[src/rtl/fetch_queue.sv]
`default_nettype none
// +----------------------------------------------------------------------------+
// | Module      : fetch_queue                                                  |
// | Description : Dual-issue instruction fetch buffer fed by a 1-cycle ROM,    |
// |               with credit-style request reservation. Optional build macro  |
// |               FETCH_Q_NOP_SQUASH_EN drops all-zero ROM words on enqueue.   |
// | Revision    : 1.0 - initial release                                        |
// +----------------------------------------------------------------------------+
module fetch_queue #(
    parameter int DEPTH = 8,
    parameter int XLEN  = 32
) (
    input  logic                         i_clk,
    input  logic                         i_rst_n,
    output logic                         o_rom_en,
    input  logic [1:0][XLEN-1:0]         i_rom_insts,
    input  logic                         i_flush,
    output logic [1:0][XLEN-1:0]         o_insts,
    output logic [1:0]                   o_valid,
    input  logic [1:0]                   i_deq_cnt,
    output logic [$clog2(DEPTH+1)-1:0]   o_count,
    output logic                         o_empty
);
    localparam int                c_PTR_W      = $clog2(DEPTH);
    localparam int                c_CNT_W      = $clog2(DEPTH + 1);
    localparam logic [c_CNT_W:0]  c_RESV_LIMIT = (c_CNT_W + 1)'(DEPTH - 2);

    logic [XLEN-1:0]    r_mem [DEPTH];
    logic [c_PTR_W-1:0] r_head;
    logic [c_PTR_W-1:0] r_tail;
    logic [c_CNT_W-1:0] r_count;
    logic               r_inflight;

    logic               w_live;
    logic               w_enq;
    logic [1:0]         w_deq_req;
    logic [1:0]         w_deq_eff;
    logic [1:0]         w_enq_n;
    logic               w_wr0;
    logic               w_wr1;
    logic [XLEN-1:0]    w_wr_data0;
    logic [c_CNT_W:0]   w_reserved;

    assign w_live = i_rst_n & ~i_flush;
    assign w_enq  = r_inflight & w_live;

    // Occupancy plus the pair already requested must leave room for another pair.
    assign w_reserved = {1'b0, r_count} + (r_inflight ? (c_CNT_W + 1)'(2) : '0);
    assign o_rom_en   = w_live & (w_reserved <= c_RESV_LIMIT);

    assign w_deq_req = (i_deq_cnt == 2'd3) ? 2'd2 : i_deq_cnt;
    assign w_deq_eff = (c_CNT_W'(w_deq_req) > r_count) ? r_count[1:0] : w_deq_req;

`ifdef FETCH_Q_NOP_SQUASH_EN
    logic w_nz0;
    logic w_nz1;

    assign w_nz0      = |i_rom_insts[0];
    assign w_nz1      = |i_rom_insts[1];
    // Surviving words are packed toward the tail in arrival order.
    assign w_wr0      = w_enq & (w_nz0 | w_nz1);
    assign w_wr1      = w_enq & w_nz0 & w_nz1;
    assign w_wr_data0 = w_nz0 ? i_rom_insts[0] : i_rom_insts[1];
    assign w_enq_n    = {1'b0, w_nz0} + {1'b0, w_nz1};
`else
    assign w_wr0      = w_enq;
    assign w_wr1      = w_enq;
    assign w_wr_data0 = i_rom_insts[0];
    assign w_enq_n    = 2'd2;
`endif

    always_ff @(posedge i_clk) begin
        if (w_wr0) begin
            r_mem[r_tail] <= w_wr_data0;
        end
        if (w_wr1) begin
            r_mem[r_tail + c_PTR_W'(1)] <= i_rom_insts[1];
        end
    end

    always_ff @(posedge i_clk) begin
        if (!i_rst_n || i_flush) begin
            r_head     <= '0;
            r_tail     <= '0;
            r_count    <= '0;
            r_inflight <= 1'b0;
        end else begin
            r_inflight <= o_rom_en;
            r_head     <= r_head + c_PTR_W'(w_deq_eff);
            if (w_enq) begin
                r_tail <= r_tail + c_PTR_W'(w_enq_n);
            end
            r_count <= r_count + (w_enq ? c_CNT_W'(w_enq_n) : '0) - c_CNT_W'(w_deq_eff);
        end
    end

    assign o_valid[0] = (r_count != '0);
    assign o_valid[1] = (r_count > c_CNT_W'(1));
    assign o_count    = r_count;
    assign o_empty    = (r_count == '0);

    generate
        for (genvar g = 0; g < 2; g++) begin : g_out
            assign o_insts[g] = o_valid[g] ? r_mem[r_head + c_PTR_W'(g)] : '0;
        end
    endgenerate

endmodule
`default_nettype wire

[config.mk]
export PLATFORM = ihp-sg13g2
export DESIGN_NAME = fetch_queue
export DESIGN_NICKNAME = d
export VERILOG_FILES = /design/src/rtl/fetch_queue.sv
export SDC_FILE = /design/constraint.sdc
export NUM_CORES = 1
export LEC_CHECK = 0
export ABC_AREA = 1
export BUFFER_PORTS_ARGS = -buffer_cell sg13g2_buf_2
export CAP_MARGIN = 5
export CORE_UTILIZATION = 50
export CTS_BUF_LIST = sg13g2_buf_8 sg13g2_buf_16
export DETAILED_ROUTE_END_ITERATION = 10
export PLACE_DENSITY = 0.82
export SYNTH_ARGS = -nofsm -noshare
export SYNTH_HDL_FRONTEND = slang
export SYNTH_SLANG_ARGS = --single-unit
[constraint.sdc]
create_clock -name i_clk -period 2.5 [get_ports i_clk]
set_clock_uncertainty 0.15 [all_clocks]
set_input_delay 0.5 -clock i_clk [delete_from_list [all_inputs] [get_ports i_clk]]
set_output_delay 0.5 -clock i_clk [all_outputs]
set_load 0.01 [all_outputs]
# == Word-level counts from Yosys, hierarchy flattened ==
# Memory sizes are Yosys's and may differ from the RTL's. A register that Yosys moved wholly into a read port is not among the register bits.
# Cells that the tools add are included.
# classes
add_sub_neg,7
order_cmp,3
n_eq_ne,1
n_mux,9
bitwise,4
reduce_logical,4
# op_table
op,count
32-bit 2-to-1 mux,2
2-bit 2-to-1 mux,4
"3-bit by 1-bit adder with 3-bit output, second input constant",2
4-bit by 2-bit adder with 5-bit output,1
"5-bit by 3-bit <= comparator with 1-bit output, second input constant",1
4-bit by 2-bit adder with 4-bit output,1
2-bit by 4-bit greater-than comparator with 1-bit output,1
"4-bit by 1-bit greater-than comparator with 1-bit output, second input constant",1
4-bit zero test,1
4-bit nonzero test,1
4-bit by 2-bit subtractor with 4-bit output,1
3-bit by 2-bit adder with 3-bit output,1
"3-bit by 2-bit adder with 3-bit output, second input constant",1
1-bit AND,3
3-bit 2-to-1 mux,1
"2-bit == test, second input constant",1
1-bit 2-to-1 mux,2
1-bit zero test,1
1-bit logical OR,1
1-bit NOT,1
# totals
regBits,11
mem_bits_rw,256
inputBits,69
output_inout_bits,72
elab_cells,33
memories,1
# memory_table
name,depth,width,rd,rd_clocked_by_memory_dff,wr,line_no,source
r_mem,8,32,2,1,2,28,logic [XLEN-1:0] r_mem [DEPTH];

# == Depth between registers and ports, before layout ==
# Gate-level depths: netlist (run 1).
# depth
word_depth,6
ltp_mapped,12
mapped_depth_nobuf,11

# == Worst setup path after synthesis (run 1) ==
# OpenSTA, ideal clock, no wires.
# synth_timing
kind,register -> output
from,reg r_head[1]
to,out o_insts[33] in the netlist's numbering
t_arrival_ns,0.989
required_time_ns,1.850
setup_slack_ns,0.861
path_stages_with_launch,12
path_buffers,5
path_cell_list,dfrbpq_1 > buf_8 > nand2_2 > inv_1 > buf_8 > nand2_1 > nand2_1 > buf_4 > inv_4 > buf_8 > buf_8 > a221oi_1
# synth_rtl
element,line_no,source
from (decl),29,logic [c_PTR_W-1:0] r_head;
from (signal assigned),89,r_head <= r_head + c_PTR_W'(w_deq_eff);
to (decl),18,"output logic [1:0][XLEN-1:0] o_insts,"

==> qor.csv, run 1 <==
stage,metric,value,unit
outcome,outcome,finished clean,
sta,fin_crit_sh,0.9696,
placement,hpwl,43800,um
clock_network,cts_buffers,43,
worst_setup_path,crit_chain,nor2_2 -> nand2_2 -> inv_2 -> nand2_2 -> inv_1 -> buf_1 -> a221oi_1 -> buf_2,
placement,gp_congestion,0.5133,
sta,tightestPinTransition,0.3861,ns
cells_and_area,antennaDiodeCount,0,
worst_setup_path,crit_path_start_kind,flip-flop,
detailed_routing,vias,13210,
yosys,synth_comb_area_leader,compound AO/OA/AOI/OAI gates,
worst_setup_path,end_kind,output port,
cells_and_area,syn_to_final_growth,22.50,%
global_route,grt_remaining_overflow,0,
detailed_routing,drtAntennaViolNets,0,
worst_setup_path,worst_ep_required_time,1.85,ns
sta,final-setup-viol-count,0,
worst_hold_path,hold_path_class,reg2reg,
floorplanning,dieArea,65860,um^2
yosys,synth_compound_gate_area_share,0.2391,
yosys,synth-xor-area-share,0.002365,
yosys,yosys_warnings,1,
floorplanning,initial_utilization,0.5063,
yosys,synth_mux_area_frac,0,
clock_network,cts_sinks,266,
yosys,synth-seq-cells,266,
clock_network,cts_root_buf,buf_8,
worst_setup_path,cpMaxStageDelayCell,inv_1,
worst_setup_path,path_delay_family,buffers and inverters,
yosys,ys_seq_area_frac,0.5307,
detailed_routing,wl_metal4,3741,um
worst_setup_path,crit_type,reg2out,
global_route,track_usage,0.1121,
clock_network,htree_num_levels,3,
floorplanning,die_x,256.6,um
cells_and_area,drive_gt1_frac,0.1158,
yosys,synth_ff_type,dfrbpq_1,
global_route,antenna_found_initial,0,
pwr,peakVddDrop,9409,uV
sta,fanout_violations,0,
yosys,ys_types,28,
sta,drv_slew,0,
global_route,grt_max_degree,9,
sta,finalHoldViolCount,0,
detailed_routing,routedLengthmetal2,28460,um
floorplanning,die_y,256.6,um
detailed_routing,drt_iter0_drc,1152,
floorplanning,core.rowCount,58,
cells_and_area,nets,2110,
sta,finalSetupTns,0,ns
yosys,syn-instance-count,1503,
sta,finalCriticalPeriod,2.424,ns
detailed_routing,wl,57220,um
global_route,grt_pass1_wl,88160,um
pwr,p_leak,1322,nW
yosys,synth-simple-area-share,0.1490,
floorplanning,taps,0,
worst_setup_path,critPathMaxStageDelay,0.25,ns
sta,fmax,412.5,MHz
clock_network,hold_buffers,0,
detailed_routing,route.metal3.wl,24980,um
worst_setup_path,crit_fanout,8,
detailed_routing,dr.max_layer_used,Metal5,
yosys,synth_area,24560,um^2
pwr,power_density,374.1,nW/um^2
floorplanning,pin_count,141,
detailed_routing,via_per_inst,6.456,
floorplanning,core,48510,um^2
placement,io_buffer_count,140,
sta,whs,0.1503,ns
sta,relSlewSlack,0.8460,
worst_setup_path,crit_buf_inv,4,
global_route,grt_pass1_vias,12800,
detailed_routing,drt-pass1-iter-count,5,
clock_network,cts_tree,done,
yosys,avgSynthCellArea,16.34,um^2
clock_network,clock_latency,0.30,ns
detailed_routing,drc,0,
cells_and_area,most-common-layout-cells,"dfrbpq_1 (266), tiehi (266), nand2_1 (244), buf_1 (200), o21ai_1 (197)",
clock_network,cts_buffer_depth,3,
detailed_routing,wire_per_inst,27.96,um
worst_setup_path,cp.arrival,1.77,ns
worst_setup_path,cpMostUsedCell,nand2_2,
run,maxCapViolCount,0,
clock_network,clk_pin_slew_worst_paths,0.03,ns
## cell type report
class,instances,area [um^2]
fillers,2484,18430
flip-flops and latches,266,13030
multi-input cells,1017,9598
repair buffers,363,2979
clock buffers,50,2072
tie cells,266,1931
inverters,84,477.2
## logic make-up (layout without fill, tap and decap cells)
family                 Yosys count  count (layout)
AO/OA/AOI/OAI                  561             561
AND/OR/NAND/NOR                452             452
flip-flops                     266             266
buffers and inverters          219             497
XOR/XNOR                         4               4
other                            1             266
## registers in the layout (all words and copies together), names as in the netlist
name and flops:
r_tail 2, r_head 3, r_inflight 1, o_count 4, r_mem 256
## worst min-delay path, stage by stage (launching register included)
cell and delay, ns:
dfrbpq_1 0.18, nand2_1 0.04, o21ai_1 0.04
## stage by stage
step,setup slack (ns),total power (W),instances,area (um^2),util
finish,0.07602,0.01126,2046,30090,0.6202
detailed placement,0.3018,0.007327,1993,27970,0.5765
global placement,0.3916,0.007272,1993,27970,0.5765
CTS,0.01608,0.01125,2043,30050,0.6193
floorplan,0.8607,0.006903,1768,26480,-
global route,-0.01012,0.01155,2046,30090,0.6202
## per-layer routing
| layer | vias up | track usage |
|---|---|---|
| Metal3 | 680 | 0.1745 |
| Metal1 | 6437 | - |
| Metal5 | - | 0 |
| Metal2 | 6081 | 0.2781 |
| Metal4 | 10 | 0.006505 |
## final timing paths
path                start  slack [ns]            to  cells after the start
max            o_count[2]        0.08   o_insts[10]                      8
min          r_mem[5][31]        0.15  r_mem[5][31]                      2
max reg2reg    r_inflight        0.82  r_mem[4][17]                      8
min reg2reg  r_mem[5][31]        0.15  r_mem[5][31]                      2
## repair_timing
action                                  CTS  global route
setup buffers                             0             3
endpoints found under the setup margin   13            35
pin swaps                                 0             2
gates resized for setup                   2            11
## Yosys cell counts, drive strengths merged (3+ instances only)
| cell | instances | area share |
|---|---|---|
| inv | 84 | 0.019 |
| nand4 | 7 | 0.0031 |
| a21oi | 107 | 0.040 |
| dfrbpq | 266 | 0.53 |
| nor2 | 81 | 0.025 |
| nor2b | 14 | 0.0053 |
| o21ai | 197 | 0.073 |
| nand3 | 51 | 0.019 |
| buf | 135 | 0.059 |
| xnor2 | 3 | 0.0018 |
| nand2b | 3 | 0.0018 |
| nor3 | 10 | 0.0043 |
| and2 | 17 | 0.0063 |
| a221oi | 89 | 0.053 |
| nand2 | 249 | 0.074 |
| and3 | 20 | 0.010 |
| a22oi | 168 | 0.074 |
## where the power goes
| group | total (W) | switching, W | internal, W |
|---|---|---|---|
| clock network | 0.00395 | 0.00131 | 0.00264 |
| registers | 0.00632 | 0.000174 | 0.00615 |
| logic | 0.000989 | 0.000604 | 0.000385 |
| total | 0.0113 | 0.00209 | 0.00917 |
(Power assumes the default switching activity.)
==> run 2, diff against run 1 <==
--- a/config.mk
+++ b/config.mk
@@ -5,7 +5,6 @@
 export SDC_FILE = /design/constraint.sdc
 export NUM_CORES = 1
 export LEC_CHECK = 0
-export ABC_AREA = 1
 export BUFFER_PORTS_ARGS = -buffer_cell sg13g2_buf_2
 export CAP_MARGIN = 5
 export CORE_UTILIZATION = 50
==> run 2 against run 1 <==
Compared with the run above:
- combinational power decreased by 28%
- clock power about the same
- area after synthesis increased by 5.8%
- total power decreased by 1.6%
- first-iteration DRC count decreased by 65%
- die area increased by 5.0%
- critical path depth decreased by 2
==> qor.csv, run 2 <==
stage,metric,value,unit,change
global_route,grt_remaining_overflow,0,,unchanged
cells_and_area,largest_register,r_mem,,unchanged
worst_hold_path,hold_path_class,reg2reg,,unchanged
worst_setup_path,path_delay_family,buffers and inverters,,unchanged
clock_network,cts_root_buf,buf_8,,unchanged
detailed_routing,drc,0,,unchanged
worst_setup_path,end_kind,output port,,unchanged
sta,finalCriticalPeriod,2.346,ns,was 2.424 ns
yosys,yosys_warnings,1,,unchanged
detailed_routing,drtAntennaViolNets,0,,unchanged
pwr,power_density,358.4,nW/um^2,was 374.1 nW/um^2
sta,fin_crit_sh,0.9383,,was 0.9696
worst_setup_path,crit_type,reg2out,,unchanged
worst_setup_path,worst_ep_required_time,1.85,ns,about the same
sta,relSlewSlack,0.8509,,was 0.8460
floorplanning,pin_count,141,,unchanged
detailed_routing,vias,8864,,was 13210
floorplanning,core,50740,um^2,was 48510 um^2
yosys,syn-instance-count,936,,was 1503
floorplanning,initial_utilization,0.5120,,was 0.5063
yosys,avgSynthCellArea,27.75,um^2,was 16.34 um^2
global_route,grt_max_degree,9,,unchanged
yosys,synth_area,25980,um^2,was 24560 um^2
floorplanning,dieArea,69140,um^2,was 65860 um^2
clock_network,hold_buffers,0,,unchanged
placement,io_buffer_count,140,,unchanged
clock_network,clock_latency,0.30,ns,about the same
detailed_routing,drt_iter0_drc,398,,was 1152
clock_network,cts_buffer_depth,3,,unchanged
cells_and_area,drive_gt1_frac,0.1564,,was 0.1158
global_route,grt_pass1_vias,9798,,was 12800
clock_network,clk_pin_slew_worst_paths,0.03,ns,about the same
worst_setup_path,cp.arrival,1.70,ns,was 1.77 ns
yosys,ys_top_cells_by_area,"dfrbpq_1 (50%), mux2_1 (18%), mux4_1 (18%)",,"was dfrbpq_1 (53%), a22oi_1 (7.4%), o21ai_1 (7.3%)"
sta,final-setup-viol-count,0,,unchanged
placement,post-place-ws,0.4208,ns,was 0.3018 ns
detailed_routing,drt-pass1-iter-count,4,,was 5
sta,tightestPinTransition,0.3738,ns,was 0.3861 ns
pwr,p_leak,1455,nW,was 1322 nW
sta,fanout_violations,0,,unchanged
cells_and_area,syn_to_final_growth,19.05,%,was 22.50%
worst_setup_path,crit_path_start_kind,flip-flop,,unchanged
cells_and_area,nets,1503,,was 2110
clock_network,cts_buffers,43,,unchanged
sta,drv_slew,0,,unchanged
worst_setup_path,crit_buf_inv,2,,was 4
worst_hold_path,whs_path_depth,1,,was 2
worst_setup_path,critPathMaxStageDelay,0.30,ns,was 0.25 ns
clock_network,cts_sinks,266,,unchanged
clock_network,cts_resized,0,,was 2
worst_setup_path,crit_fanout,8,,unchanged
yosys,synth_top_area_frac,0.5016,,was 0.5307
sta,rsz0062_at_grt,no,,
detailed_routing,wl_metal4,716,um,was 3741 um
clock_network,htree_num_levels,3,,unchanged
sta,finalHoldViolCount,0,,unchanged
yosys,synth_most_common_cell,dfrbpq_1,,unchanged
sta,setup_ws,0.1543,ns,was 0.07602 ns
yosys,yosys.area.top_type,dfrbpq_1,,unchanged
detailed_routing,via_per_inst,6.160,,was 6.456
worst_setup_path,crit_chain,nand2_1 -> xnor2_1 -> nor2_2 -> buf_1 -> a21o_1 -> buf_2,,was nor2_2 -> nand2_2 -> inv_2 -> nand2_2 -> inv_1 -> buf_1 -> a221oi_1 -> buf_2
yosys,synth_common_cells,"dfrbpq_1 (266), mux2_1 (262), mux4_1 (124)",,"was dfrbpq_1 (266), nand2_1 (244), o21ai_1 (197)"
clock_network,cts_tree,done,,unchanged
worst_setup_path,rr_worst_depth,5,,was 8
outcome,outcome,finished clean,,unchanged
placement,hpwl,37080,um,was 43800 um
detailed_routing,route.metal3.wl,21480,um,was 24980 um
run,maxCapViolCount,0,,unchanged
cells_and_area,antennaDiodeCount,0,,unchanged
detailed_routing,wl,48530,um,was 57220 um
pwr,peakVddDrop,10880,uV,was 9409 uV
cells_and_area,most-common-layout-cells,"dfrbpq_1 (266), tiehi (266), mux2_1 (262), buf_2 (165), mux4_1 (124)",,"was dfrbpq_1 (266), tiehi (266), nand2_1 (244), buf_1 (200), o21ai_1 (197)"
floorplanning,die_x,262.9,um,was 256.6 um
sta,fmax,426.3,MHz,was 412.5 MHz
global_route,grt_pass1_wl,73770,um,was 88160 um
detailed_routing,routedLengthmetal2,26340,um,was 28460 um
global_route,antenna_found_initial,0,,unchanged
cells_and_area,largest_reg_flops,256,,unchanged
worst_setup_path,cpMaxStageDelayCell,buf_1,,was inv_1
clock_network,cts_setup_buffers,0,,unchanged
worst_setup_path,crit_cells,6,,was 8
floorplanning,taps,0,,unchanged
detailed_routing,wire_per_inst,33.73,um,was 27.96 um
global_route,track_usage,0.09166,,was 0.1121
floorplanning,die_y,262.9,um,was 256.6 um
yosys,synth_ff_type,dfrbpq_1,,unchanged
placement,gp_congestion,0.4986,,was 0.5133
sta,finalSetupTns,0,ns,unchanged
yosys,synth-seq-cells,266,,unchanged
yosys,ys_seq_area_frac,0.5016,,was 0.5307
floorplanning,core.rowCount,59,,was 58
yosys,ys_types,32,,was 28
[run 2: changes by cell type after synthesis, sizes merged, moves of 67 or more]
cell / delta
mux2: +262
a21oi: -98
nor2: -67
a22oi: -156
a221oi: -87
mux4: +124
o21ai: -195
nand2: -242
[run 2: worst paths after layout]
path	slack, ns	from	end
setup / recovery	0.15	r_head[1]	o_insts[63]
hold / removal	0.17	r_mem[5][29]	r_mem[5][29]
setup reg to reg	0.92	r_inflight	r_mem[1][7]
hold reg to reg	0.17	r_mem[5][29]	r_mem[5][29]
[run 2: layout make-up]
cell class / instances / area (um^2)
clock buffer: 50 / 2072
fill: 2375 / 19820
inverter: 18 / 99.79
multi-input combinational: 574 / 11530
sequential: 266 / 13030
tie: 266 / 1931
timing repair buffer: 265 / 2261
[run 2: metal layers]
metal	global-route usage	vias to the layer above	share of wire
Metal4	0.0009345	0	0.015
Metal1	-	4656	-
Metal5	0	-	0
Metal3	0.1471	102	0.44
Metal2	0.2263	4106	0.54
[run 2: cell families (layout without fill, tap and decap cells)]
kind of cell,after synthesis,after routing,share of synthesized area
buffers and inverters,95,333,0.05420
flip-flops,266,266,0.5016
other,1,266,0.0002794
AND/OR/NAND/NOR,102,102,0.03890
multiplexers,386,386,0.3649
AO/OA/AOI/OAI,81,81,0.03735
XOR/XNOR,5,5,0.002794
[run 2: metrics by stage]
step	utilization	instances	total power [W]	hold slack, ns	cell area (um^2)
finish	0.6095	1439	0.01108	0.1730	30930
global route	0.6095	1439	0.01135	0.1883	30930
global placement	0.5687	1389	0.007140	0.1607	28850
detailed placement	0.5687	1389	0.007172	0.1622	28850
CTS	0.6095	1439	0.01110	0.1722	30930
floorplan	-	1201	0.006943	0.1487	27900
[run 2: power breakdown]
group | total (W) | internal, W | switching [W]
logic | 0.000708 | 0.000457 | 0.000250
registers | 0.00643 | 0.00624 | 0.000188
clock network | 0.00394 | 0.00264 | 0.00131
total | 0.0111 | 0.00934 | 0.00174
